<file path="src/rtl/mpa_debug_sequencer.sv">
`default_nettype none
// ============================================================================
// mpa_debug_sequencer : command-driven burst read/write/run engine for the
//                       mpa_mips_32 debug port.   Rev 1.0
// ============================================================================
module mpa_debug_sequencer #(
  parameter int DATA_WIDTH    = 32,
  parameter int ADDRESS_WIDTH = 32,
  parameter int IM_CAPACITY   = 32,
  parameter int DM_CAPACITY   = 32,
  parameter int MR_CAPACITY   = 32,
  parameter int LEN_WIDTH     = 16
) (
  input  logic                     CLK,
  input  logic                     HW_RSTn,
  input  logic                     cmd_valid,
  output logic                     cmd_ready,
  input  logic [1:0]               cmd_op,
  input  logic [1:0]               cmd_target,
  input  logic [ADDRESS_WIDTH-1:0] cmd_base,
  input  logic [LEN_WIDTH-1:0]     cmd_len,
  input  logic [DATA_WIDTH-1:0]    wr_data,
  input  logic                     wr_valid,
  output logic                     wr_ready,
  output logic [DATA_WIDTH-1:0]    rd_data,
  output logic                     rd_valid,
  input  logic                     rd_ready,
  output logic                     done,
  output logic                     err,
  output logic                     dbg_mem_debug,
  output logic [1:0]               dbg_func,
  output logic                     dbg_we,
  output logic                     dbg_re,
  output logic [ADDRESS_WIDTH-1:0] dbg_addr,
  output logic [DATA_WIDTH-1:0]    dbg_din,
  input  logic [DATA_WIDTH-1:0]    dbg_dout
);

  localparam int SUM_W = ADDRESS_WIDTH + LEN_WIDTH + 1;

  localparam logic [2:0] S_IDLE    = 3'd0;
  localparam logic [2:0] S_RUN     = 3'd1;
  localparam logic [2:0] S_WR      = 3'd2;
  localparam logic [2:0] S_RD_REQ  = 3'd3;
  localparam logic [2:0] S_RD_WAIT = 3'd4;
  localparam logic [2:0] S_RD_HOLD = 3'd5;
  localparam logic [2:0] S_DONE    = 3'd6;
  localparam logic [2:0] S_ERR     = 3'd7;

  localparam logic [1:0] OP_RUN   = 2'd0;
  localparam logic [1:0] OP_WRITE = 2'd1;
  localparam logic [1:0] OP_READ  = 2'd2;
  localparam logic [1:0] OP_RSVD  = 2'd3;

  logic [2:0]               r_state;
  logic [1:0]               r_target;
  logic [ADDRESS_WIDTH-1:0] r_index;
  logic [LEN_WIDTH-1:0]     r_remain;
  logic [DATA_WIDTH-1:0]    r_rd_data;
  logic                     r_rd_valid;
  logic                     r_done;
  logic                     r_err;
  logic                     r_mem_debug;
  logic [1:0]               r_func;
  logic                     r_we;
  logic                     r_re;
  logic [ADDRESS_WIDTH-1:0] r_addr;
  logic [DATA_WIDTH-1:0]    r_din;

  logic [SUM_W-1:0]         w_end;
  logic [SUM_W-1:0]         w_cap;
  logic                     w_cmd_bad;
  logic                     w_wr_fire;
  logic [ADDRESS_WIDTH-1:0] w_next_index;

  // IM/DM are byte addressed on the port, the register file is word addressed
  function automatic logic [ADDRESS_WIDTH-1:0] f_port_addr(
    input logic [1:0]               tgt,
    input logic [ADDRESS_WIDTH-1:0] idx
  );
    return (tgt == 2'd3) ? idx : (idx << 2);
  endfunction

  // Wide enough that base+len can never wrap before the capacity compare
  assign w_end = SUM_W'(cmd_base) + SUM_W'(cmd_len);

  always_comb begin
    w_cap = '0;
    case (cmd_target)
      2'd1:    w_cap = SUM_W'(IM_CAPACITY);
      2'd2:    w_cap = SUM_W'(DM_CAPACITY);
      2'd3:    w_cap = SUM_W'(MR_CAPACITY);
      default: w_cap = '0;
    endcase
  end

  assign w_cmd_bad = (cmd_op == OP_RSVD) ||
                     ((cmd_op != OP_RUN) && ((cmd_target == 2'd0) || (w_end > w_cap)));

  assign cmd_ready    = (r_state == S_IDLE);
  assign wr_ready     = (r_state == S_WR) && (r_remain != '0);
  assign w_wr_fire    = wr_valid && wr_ready;
  assign w_next_index = r_index + 1'b1;

  always_ff @(posedge CLK) begin
    if (!HW_RSTn) begin
      r_state     <= S_IDLE;
      r_target    <= 2'd0;
      r_index     <= '0;
      r_remain    <= '0;
      r_rd_data   <= '0;
      r_rd_valid  <= 1'b0;
      r_done      <= 1'b0;
      r_err       <= 1'b0;
      r_mem_debug <= 1'b1;
      r_func      <= 2'd0;
      r_we        <= 1'b0;
      r_re        <= 1'b0;
      r_addr      <= '0;
      r_din       <= '0;
    end else begin
      r_done <= 1'b0;
      r_err  <= 1'b0;
      case (r_state)
        S_IDLE: begin
          if (cmd_valid) begin
            r_target <= cmd_target;
            r_index  <= cmd_base;
            r_remain <= cmd_len;
            if (w_cmd_bad) begin
              r_state <= S_ERR;
              r_err   <= 1'b1;
            end else if (cmd_len == '0) begin
              r_state <= S_DONE;
              r_done  <= 1'b1;
            end else if (cmd_op == OP_RUN) begin
              r_state     <= S_RUN;
              r_mem_debug <= 1'b0;
              r_func      <= 2'd0;
            end else if (cmd_op == OP_WRITE) begin
              r_state <= S_WR;
              r_func  <= cmd_target;
            end else begin
              r_state <= S_RD_REQ;
              r_func  <= cmd_target;
              r_re    <= 1'b1;
              r_addr  <= f_port_addr(cmd_target, cmd_base);
            end
          end
        end
        S_RUN: begin
          if (r_remain == LEN_WIDTH'(1)) begin
            r_mem_debug <= 1'b1;
            r_state     <= S_DONE;
            r_done      <= 1'b1;
          end else begin
            r_remain <= r_remain - 1'b1;
          end
        end
        S_WR: begin
          r_we <= w_wr_fire;
          if (w_wr_fire) begin
            r_addr   <= f_port_addr(r_target, r_index);
            r_din    <= wr_data;
            r_index  <= w_next_index;
            r_remain <= r_remain - 1'b1;
          end
          // One drain cycle after the last handshake lets its strobe land before done
          if (r_remain == '0) begin
            r_state <= S_DONE;
            r_done  <= 1'b1;
          end
        end
        S_RD_REQ: begin
          r_re    <= 1'b0;
          r_state <= S_RD_WAIT;
        end
        S_RD_WAIT: begin
          r_rd_data  <= dbg_dout;
          r_rd_valid <= 1'b1;
          r_state    <= S_RD_HOLD;
        end
        S_RD_HOLD: begin
          if (rd_ready) begin
            r_rd_valid <= 1'b0;
            r_index    <= w_next_index;
            r_remain   <= r_remain - 1'b1;
            if (r_remain == LEN_WIDTH'(1)) begin
              r_state <= S_DONE;
              r_done  <= 1'b1;
            end else begin
              r_state <= S_RD_REQ;
              r_re    <= 1'b1;
              r_addr  <= f_port_addr(r_target, w_next_index);
            end
          end
        end
        S_DONE, S_ERR: begin
          r_func  <= 2'd0;
          r_we    <= 1'b0;
          r_re    <= 1'b0;
          r_state <= S_IDLE;
        end
        default: r_state <= S_IDLE;
      endcase
    end
  end

  assign rd_data       = r_rd_data;
  assign rd_valid      = r_rd_valid;
  assign done          = r_done;
  assign err           = r_err;
  assign dbg_mem_debug = r_mem_debug;
  assign dbg_func      = r_func;
  assign dbg_we        = r_we;
  assign dbg_re        = r_re;
  assign dbg_addr      = r_addr;
  assign dbg_din       = r_din;

endmodule
`default_nettype wire

</file>
<file path="config.mk">
export PLATFORM = ihp-sg13g2
export DESIGN_NAME = mpa_debug_sequencer
export DESIGN_NICKNAME = d
export VERILOG_FILES = /design/src/rtl/mpa_debug_sequencer.sv
export SDC_FILE = /design/constraint.sdc
export NUM_CORES = 1
export LEC_CHECK = 0
export ABC_AREA = 1
export BUFFER_PORTS_ARGS = -buffer_cell sg13g2_buf_2
export CAP_MARGIN = 20
export CORE_UTILIZATION = 40
export DETAILED_ROUTE_END_ITERATION = 10
export MAX_ROUTING_LAYER = Metal4
export PLACE_DENSITY = 0.67
export SLEW_MARGIN = 20
export SYNTH_ARGS = -nofsm -noshare
export SYNTH_HDL_FRONTEND = slang
export SYNTH_SLANG_ARGS = --single-unit
</file>
<file path="constraint.sdc">
create_clock -name CLK -period 4.2 [get_ports CLK]
set_clock_uncertainty 0.1 [all_clocks]
set_input_delay 0.84 -clock CLK [delete_from_list [all_inputs] [get_ports CLK]]
set_output_delay 0.84 -clock CLK [all_outputs]
set_load 0.01 [all_outputs]
</file>
==> results.yml, run 1 <==
global_route:
  grt_pass1_vias: 11300
  grt_remaining_overflow: 0
  grt_max_degree: 17
  antenna_found_initial: 0
  grtUsageTotal: 0.135
  grt_pass1_wl_um: 74300
cells_and_area:
  syn2layout_area_growth_pct: 24.8
  nets: 2148
  antenna_cells: 0
  multi_input_comb_area_um2: 9720
  drive_gt1_frac: 0.143
  seq_area_um2: 7690
  fin_util: 0.511
  fillCellCount: 2949
detailed_routing:
  via_per_inst: 5.63
  via_count: 11400
  drc_errors: 0
  drtIter0Drc: 658
  routedWlPerCell_um: 24.3
  wl_metal3_um: 24300
  wirelength_um: 49300
  drtPass1Iterations: 5
  ant_nets: 0
  routed-wl-metal4_um: 1380
  metal2_length_um: 23600
timing:
  hold_viol: 0
  tightest_slew_ns: 0.454
  slew_headroom: 0.819
  drv_fanout: 1
  tns_ns: 0
  layout_min_cycle_time_ns: 3.60
  setup_viol: 0
  timing.fmax_mhz: 278
  rsz0062_at_grt: "no"
  final_max_slew_viol_count: 0
  layout_worst_path_cycle_share: 0.858
clock_network:
  cts_sinks: 157
  cts-buffers-inserted: 49
  postCtsResizedCells: 0
  cts_hold_buffers: 0
  clkTransAtPathRegs_ns: 0.03
  h-tree-depth: 5
  clockRootBuffer: "buf_8"
  cts_setup_buffers: 0
  clockBufferDepth: 3
  cts_tree: "done"
  clk_latency_ns: 0.37
power:
  irDropWorstVdd_mv: 7.25
  leakage_nw: 1540
  powerDensity_nw_per_um2: 288
placed_design:
  place_congestion: 0.629
  io_buffers: 226
  dp_hpwl_um: 40600
worst_setup_path:
  r2r_setup_slack_ns: 0.84
  regToRegStartpoint: "r_index[0]"
  crit_required_ns: 4.34
  cp_max_fo: 8
  cp-startpoint: "cmd_base[1]"
  worst_setup_path_end_kind: "flip-flop"
  crit_path_max_incr_delay_ns: 0.26
  path_class: "in2reg"
  worstRegToRegCells: 17
  cp-endpoint: "dbg_addr[22]"
  slowest_stage: "nor2b_1"
  cp_data_arrival_time_ns: 3.75
  cp-start-kind: "primary input"
  timing.rr.end: "dbg_addr[29]"
  timing.critical_path.mode_cell: "nand2_1"
die:
  num_tap_cells: 0
  dieHeight_um: 255
  initial_core_util: 0.409
  num_rows: 57
  dieArea_um2: 65100
  die_w_um: 255
  core-area_um2: 47400
  ios: 227
logic_synthesis:
  post_synth.cell_area_avg_um2: 12.3
  netlist_area_um2: 19400
  syn_inst: 1573
  synthDistinctLibCells: 31
  yosysWarnings: 1
  ys_seq_elements: 157
  ys_seq_area_frac: 0.397
run_status:
  status: "finished with violations"
  violations: "max-fanout violations"
hold_path:
  hp-class: "reg2reg"
run:
  drv_cap: 0
==> cells in the mapped netlist <==
| master | number | share of area |
|---|---|---|
| nand3b_1 | 1 | 0.00065 |
| nand2_2 | 3 | 0.0017 |
| nor3_2 | 6 | 0.0051 |
| a22oi_1 | 9 | 0.0050 |
| and2_1 | 6 | 0.0028 |
| and3_1 | 5 | 0.0033 |
| nor3_1 | 16 | 0.0075 |
| nor2_1 | 162 | 0.061 |
| nor2b_2 | 1 | 0.00065 |
| nor2_2 | 2 | 0.0011 |
| nor2b_1 | 19 | 0.0089 |
| nand4_1 | 52 | 0.029 |
| xor2_1 | 8 | 0.0060 |
| buf_2 | 5 | 0.0023 |
| buf_4 | 2 | 0.0015 |
| buf_1 | 103 | 0.039 |
| a21oi_2 | 1 | 0.00075 |
| o21ai_1 | 202 | 0.094 |
| xnor2_1 | 27 | 0.020 |
| a221oi_1 | 29 | 0.022 |
| nand3_1 | 33 | 0.015 |
| nor4_1 | 11 | 0.0062 |
| a21o_1 | 6 | 0.0039 |
| nand2b_1 | 15 | 0.0070 |
| inv_1 | 207 | 0.058 |
| inv_2 | 1 | 0.00037 |
| nand2_1 | 284 | 0.11 |
| dfrbpq_1 | 157 | 0.40 |
| tiehi | 1 | 0.00037 |
| buf_8 | 1 | 0.0012 |
| a21oi_1 | 198 | 0.093 |
==> per-stage QoR <==
| step | worst slack, ns | hold WS [ns] | std cells | power (mW) | area, um^2 |
|---|---|---|---|---|---|
| floorplan | 0.960 | 0.166 | 1729 | 4.46 | 20500 |
| finish | 0.597 | 0.182 | 2028 | 6.98 | 24200 |
| CTS | 0.582 | 0.185 | 2028 | 7.01 | 24200 |
| global route | 0.172 | 0.199 | 2028 | 7.41 | 24200 |
| detailed placement | 0.225 | 0.177 | 1976 | 5.32 | 22700 |
| global placement | 0.362 | 0.175 | 1976 | 5.28 | 22700 |
==> sequential cells by signal, indices dropped and copies added (netlist names), 2 cells and up <==
signal / count
dbg_addr: 32
dbg_din: 32
dbg_func: 2
r_index: 32
r_remain: 16
r_state: 3
r_target: 2
rd_data: 32
==> worst max-delay path, delay by kind of cell <==
| kind | cells | cell delay, ns |
|---|---|---|
| and+or+nand+nor | 27 | 2.26 |
| buffers and inverters | 3 | 0.45 |
| AOI/OAI and AO/OA | 2 | 0.19 |
==> final cells by class <==
class,instances,area share
Timing Repair Buffer,358,0.124
Clock inverter,3,0.000674
Tie cell,157,0.0471
Clock buffer,49,0.0621
Inverter,208,0.0468
Multi-Input combinational cell,1096,0.401
Sequential cell,157,0.318
==> kinds of logic (layout without fill, tap and decap cells) <==
group / count (synthesis) / in the layout / synth area share
buffers and inverters: 319 / 618 / 0.102
AOI/OAI and AO/OA: 445 / 445 / 0.219
xor gates and xnor gates: 35 / 35 / 0.0262
and+or+nand+nor: 616 / 616 / 0.256
DFF: 157 / 157 / 0.397
other: 1 / 157 / 0.000374
==> report_power, final <==
part / internal, mW / switching [mW] / total (mW)
clock network: 1.13 / 0.536 / 1.67
registers: 2.74 / 0.223 / 2.97
logic: 0.844 / 1.50 / 2.35
==> layout by cell type, fill, tap and decap left out, drive strengths merged <==
master | Yosys | routed
nand2 | 287 | 287
nand3b | 1 | 1
nand4 | 52 | 52
nor2 | 164 | 164
nand3 | 33 | 33
a21oi | 199 | 199
inv | 208 | 211
o21ai | 202 | 202
xnor2 | 27 | 27
and2 | 6 | 6
dfrbpq | 157 | 157
nor4 | 11 | 11
buf | 111 | 407
nor2b | 20 | 20
a22oi | 9 | 9
nor3 | 22 | 22
nand2b | 15 | 15
a21o | 6 | 6
a221oi | 29 | 29
xor2 | 8 | 8
tiehi | 1 | 157
and3 | 5 | 5
==> worst min path at each step <==
stage                             end  slack (ns)  depth (start not counted)         from
final                     rd_data[10]        0.18                          2  rd_data[10]
after global routing      rd_data[10]        0.20                          2  rd_data[10]
after CTS                  rd_data[5]        0.18                          2   rd_data[5]
after detailed placement   rd_data[5]        0.18                          2   rd_data[5]
after global placement     rd_data[2]        0.18                          2   rd_data[2]
after floorplan           r_target[1]        0.17                          2  r_target[1]
==> per-layer routing <==
metal	GRT usage	share of wire	up-vias
Metal5	-	0	-
Metal4	0.000266	0.028	0
Metal3	0.174	0.49	250
Metal2	0.220	0.48	5098
Metal1	-	-	6062
No activity file was read; power rests on OpenSTA's default activity.
==> run 2: changes to the inputs <==
--- a/config.mk
+++ b/config.mk
@@ -5,13 +5,12 @@
 export SDC_FILE = /design/constraint.sdc
 export NUM_CORES = 1
 export LEC_CHECK = 0
-export ABC_AREA = 1
 export BUFFER_PORTS_ARGS = -buffer_cell sg13g2_buf_2
 export CAP_MARGIN = 20
 export CORE_UTILIZATION = 40
 export DETAILED_ROUTE_END_ITERATION = 10
 export MAX_ROUTING_LAYER = Metal4
-export PLACE_DENSITY = 0.67
+export PLACE_DENSITY = 0.66
 export SLEW_MARGIN = 20
 export SYNTH_ARGS = -nofsm -noshare
 export SYNTH_HDL_FRONTEND = slang
==> run 2 against run 1 <==
Against the previous run: the run still ends with max-fanout violations unresolved; core utilization down 2.3 points; maximum frequency rose by 13%; synthesized cell count rose by 4.4%; sequential cell count is the same; sequential share of layout area down 2.6 points; count of clock-buffer cells in the layout unchanged; die area is 12% higher; first-iteration DRC count grew 52%; combinational power barely moved; clock power about the same; non-clock buffer count grew 45.
==> results.yml, run 2 <==
hold_path:
  min_path_cells: 2
  hp-class: "reg2reg"
worst_setup_path:
  cp_max_fo: 8
  worst_setup_path_end_kind: "flip-flop"
  cp_data_arrival_time_ns: 3.34
  cp-start-kind: "primary input"
  crit_required_ns: 4.36
  path_class: "in2reg"
  worstRegToRegCells: 12
die:
  initial_core_util: 0.409
  dieHeight_um: 270
  dieArea_um2: 72800
  die_w_um: 270
  core-area_um2: 54000
  num_rows: 61
  ios: 227
  num_tap_cells: 0
logic_synthesis:
  post_synth.cell_area_avg_um2: 13.4
  ys_top_cells_by_count: "220 x o21ai_1, 166 x nand2_1, 157 x dfrbpq_1, 136 x nor2_1, 134 x buf_1"
  synth_top_area_cell: "dfrbpq_1"
  yosysWarnings: 1
  netlist_area_um2: 22100
  syn_inst: 1642
  synthTopCellsByArea: "dfrbpq_1 35%, o21ai_1 9.0%, mux2_1 5.8%, nand2_1 5.5%, a21oi_1 5.2%"
  ys_seq_elements: 157
  synthDistinctLibCells: 35
  synth_top_area_frac: 0.349
  yosysMostFrequentCell: "o21ai_1"
  ys_seq_area_frac: 0.349
  ys_dominant_reg_cell: "dfrbpq_1"
cells_and_area:
  final_common_cell: "buf_2"
  fillCellCount: 3356
  nets: 2183
  antenna_cells: 0
  syn2layout_area_growth_pct: 19.4
  drive_gt1_frac: 0.140
  multi_input_comb_area_um2: 12400
  seq_area_um2: 7690
  fin_util: 0.488
  layout_common_cells: "226 x buf_2, 220 x o21ai_1, 177 x buf_1, 166 x nand2_1"
clock_network:
  clk_latency_ns: 0.39
  h-tree-depth: 5
  cts_sinks: 157
  cts_hold_buffers: 0
  clockRootBuffer: "buf_8"
  postCtsResizedCells: 0
  cts-buffers-inserted: 49
  clkTransAtPathRegs_ns: 0.03
  clockBufferDepth: 3
  cts_setup_buffers: 0
  cts_tree: "done"
run_status:
  violations: "max-fanout violations"
  status: "finished with violations"
timing:
  layout_min_cycle_time_ns: 3.19
  timing.fmax_mhz: 314
  layout_worst_path_cycle_share: 0.759
  slew_headroom: 0.825
  drv_fanout: 1
  rsz0062_at_grt: "no"
  final_max_slew_viol_count: 0
  setup_ws_ns: 1.01
  tns_ns: 0
  setup_viol: 0
  tightest_slew_ns: 0.438
  hold_viol: 0
placed_design:
  io_buffers: 226
  place_congestion: 0.719
  dp_slack_ns: 0.668
  dp_hpwl_um: 46400
detailed_routing:
  wirelength_um: 57700
  via_count: 12900
  drc_errors: 0
  ant_nets: 0
  drtIter0Drc: 998
  routedWlPerCell_um: 28.0
  drtPass1Iterations: 4
  via_per_inst: 6.25
global_route:
  grt_pass1_vias: 12900
  grt_max_degree: 17
  use_metal3: 0.164
  grt.busiest_layer: "Metal2"
  grt_pass1_wl_um: 87700
  antenna_found_initial: 0
  grt_remaining_overflow: 0
  grtUsagemetal4: 0.00277
  grtUsageTotal: 0.140
  grtUsagemetal2: 0.248
run:
  drv_cap: 0
power:
  leakage_nw: 1830
  irDropWorstVdd_mv: 5.93
  powerDensity_nw_per_um2: 258
==> run 2: cell type report <==
type / instances / area share
Sequential cell: 157 / 0.292
Tie cell: 157 / 0.0432
Multi-Input combinational cell: 1236 / 0.469
Clock inverter: 3 / 0.000619
Inverter: 58 / 0.0120
Timing Repair Buffer: 403 / 0.127
Clock buffer: 49 / 0.0571
==> run 2: critical path: stages <==
cell and delay [ns]:
buf_2 0.07, buf_1 0.17, nand4_1 0.14, and4_1 0.12, a221oi_1 0.21, buf_1 0.22, a21o_1 0.21, o21ai_1 0.17
mux2_1 0.18, o21ai_1 0.08, and2_1 0.11, a21oi_2 0.22, buf_1 0.18, buf_1 0.17, mux2_1 0.19, and2_1 0.08
==> run 2: path summary, 6_finish.rpt <==
kind | startpoint | end | slack (ns)
hold reg to reg | dbg_addr[9] | dbg_addr[9] | 0.19
setup reg to reg | r_index[2] | dbg_addr[29] | 1.30
hold / removal | dbg_addr[9] | dbg_addr[9] | 0.19
setup / recovery | cmd_len[0] | dbg_addr[10] | 1.01
==> run 2: logic make-up after synthesis <==
family                 Yosys count  synth area share
buffers and inverters          248            0.0913
AO/OA/AOI/OAI                  533             0.246
flip-flops                     157             0.349
other                            1          0.000329
multiplexers                    70            0.0576
AND/OR/NAND/NOR                605             0.238
XOR/XNOR                        28            0.0184
==> run 2: layer usage <==
| metal | routed length (um) | vias to the layer above |
|---|---|---|
| Metal1 | - | 6554 |
| Metal3 | 25800 | 422 |
| Metal5 | 0 | - |
| Metal4 | 2600 | 0 |
| Metal2 | 29300 | 5927 |
==> run 2: stage by stage <==
stage / hold WS (ns) / cells / cell area [um^2] / power, mW
after floorplan: 0.182 / 1798 / 23200 / 4.48
after global placement: 0.183 / 2011 / 24800 / 5.07
after detailed placement: 0.189 / 2011 / 24800 / 5.12
after CTS: 0.195 / 2063 / 26400 / 6.81
after global routing: 0.209 / 2063 / 26400 / 7.21
final: 0.194 / 2063 / 26400 / 6.80
==> run 2: power by group <==
group / internal [mW] / total (mW) / switching (mW)
sequential: 2.56 / 2.77 / 0.213
combinational: 0.911 / 2.37 / 1.46
clock: 1.13 / 1.66 / 0.531
total: 4.60 / 6.80 / 2.20
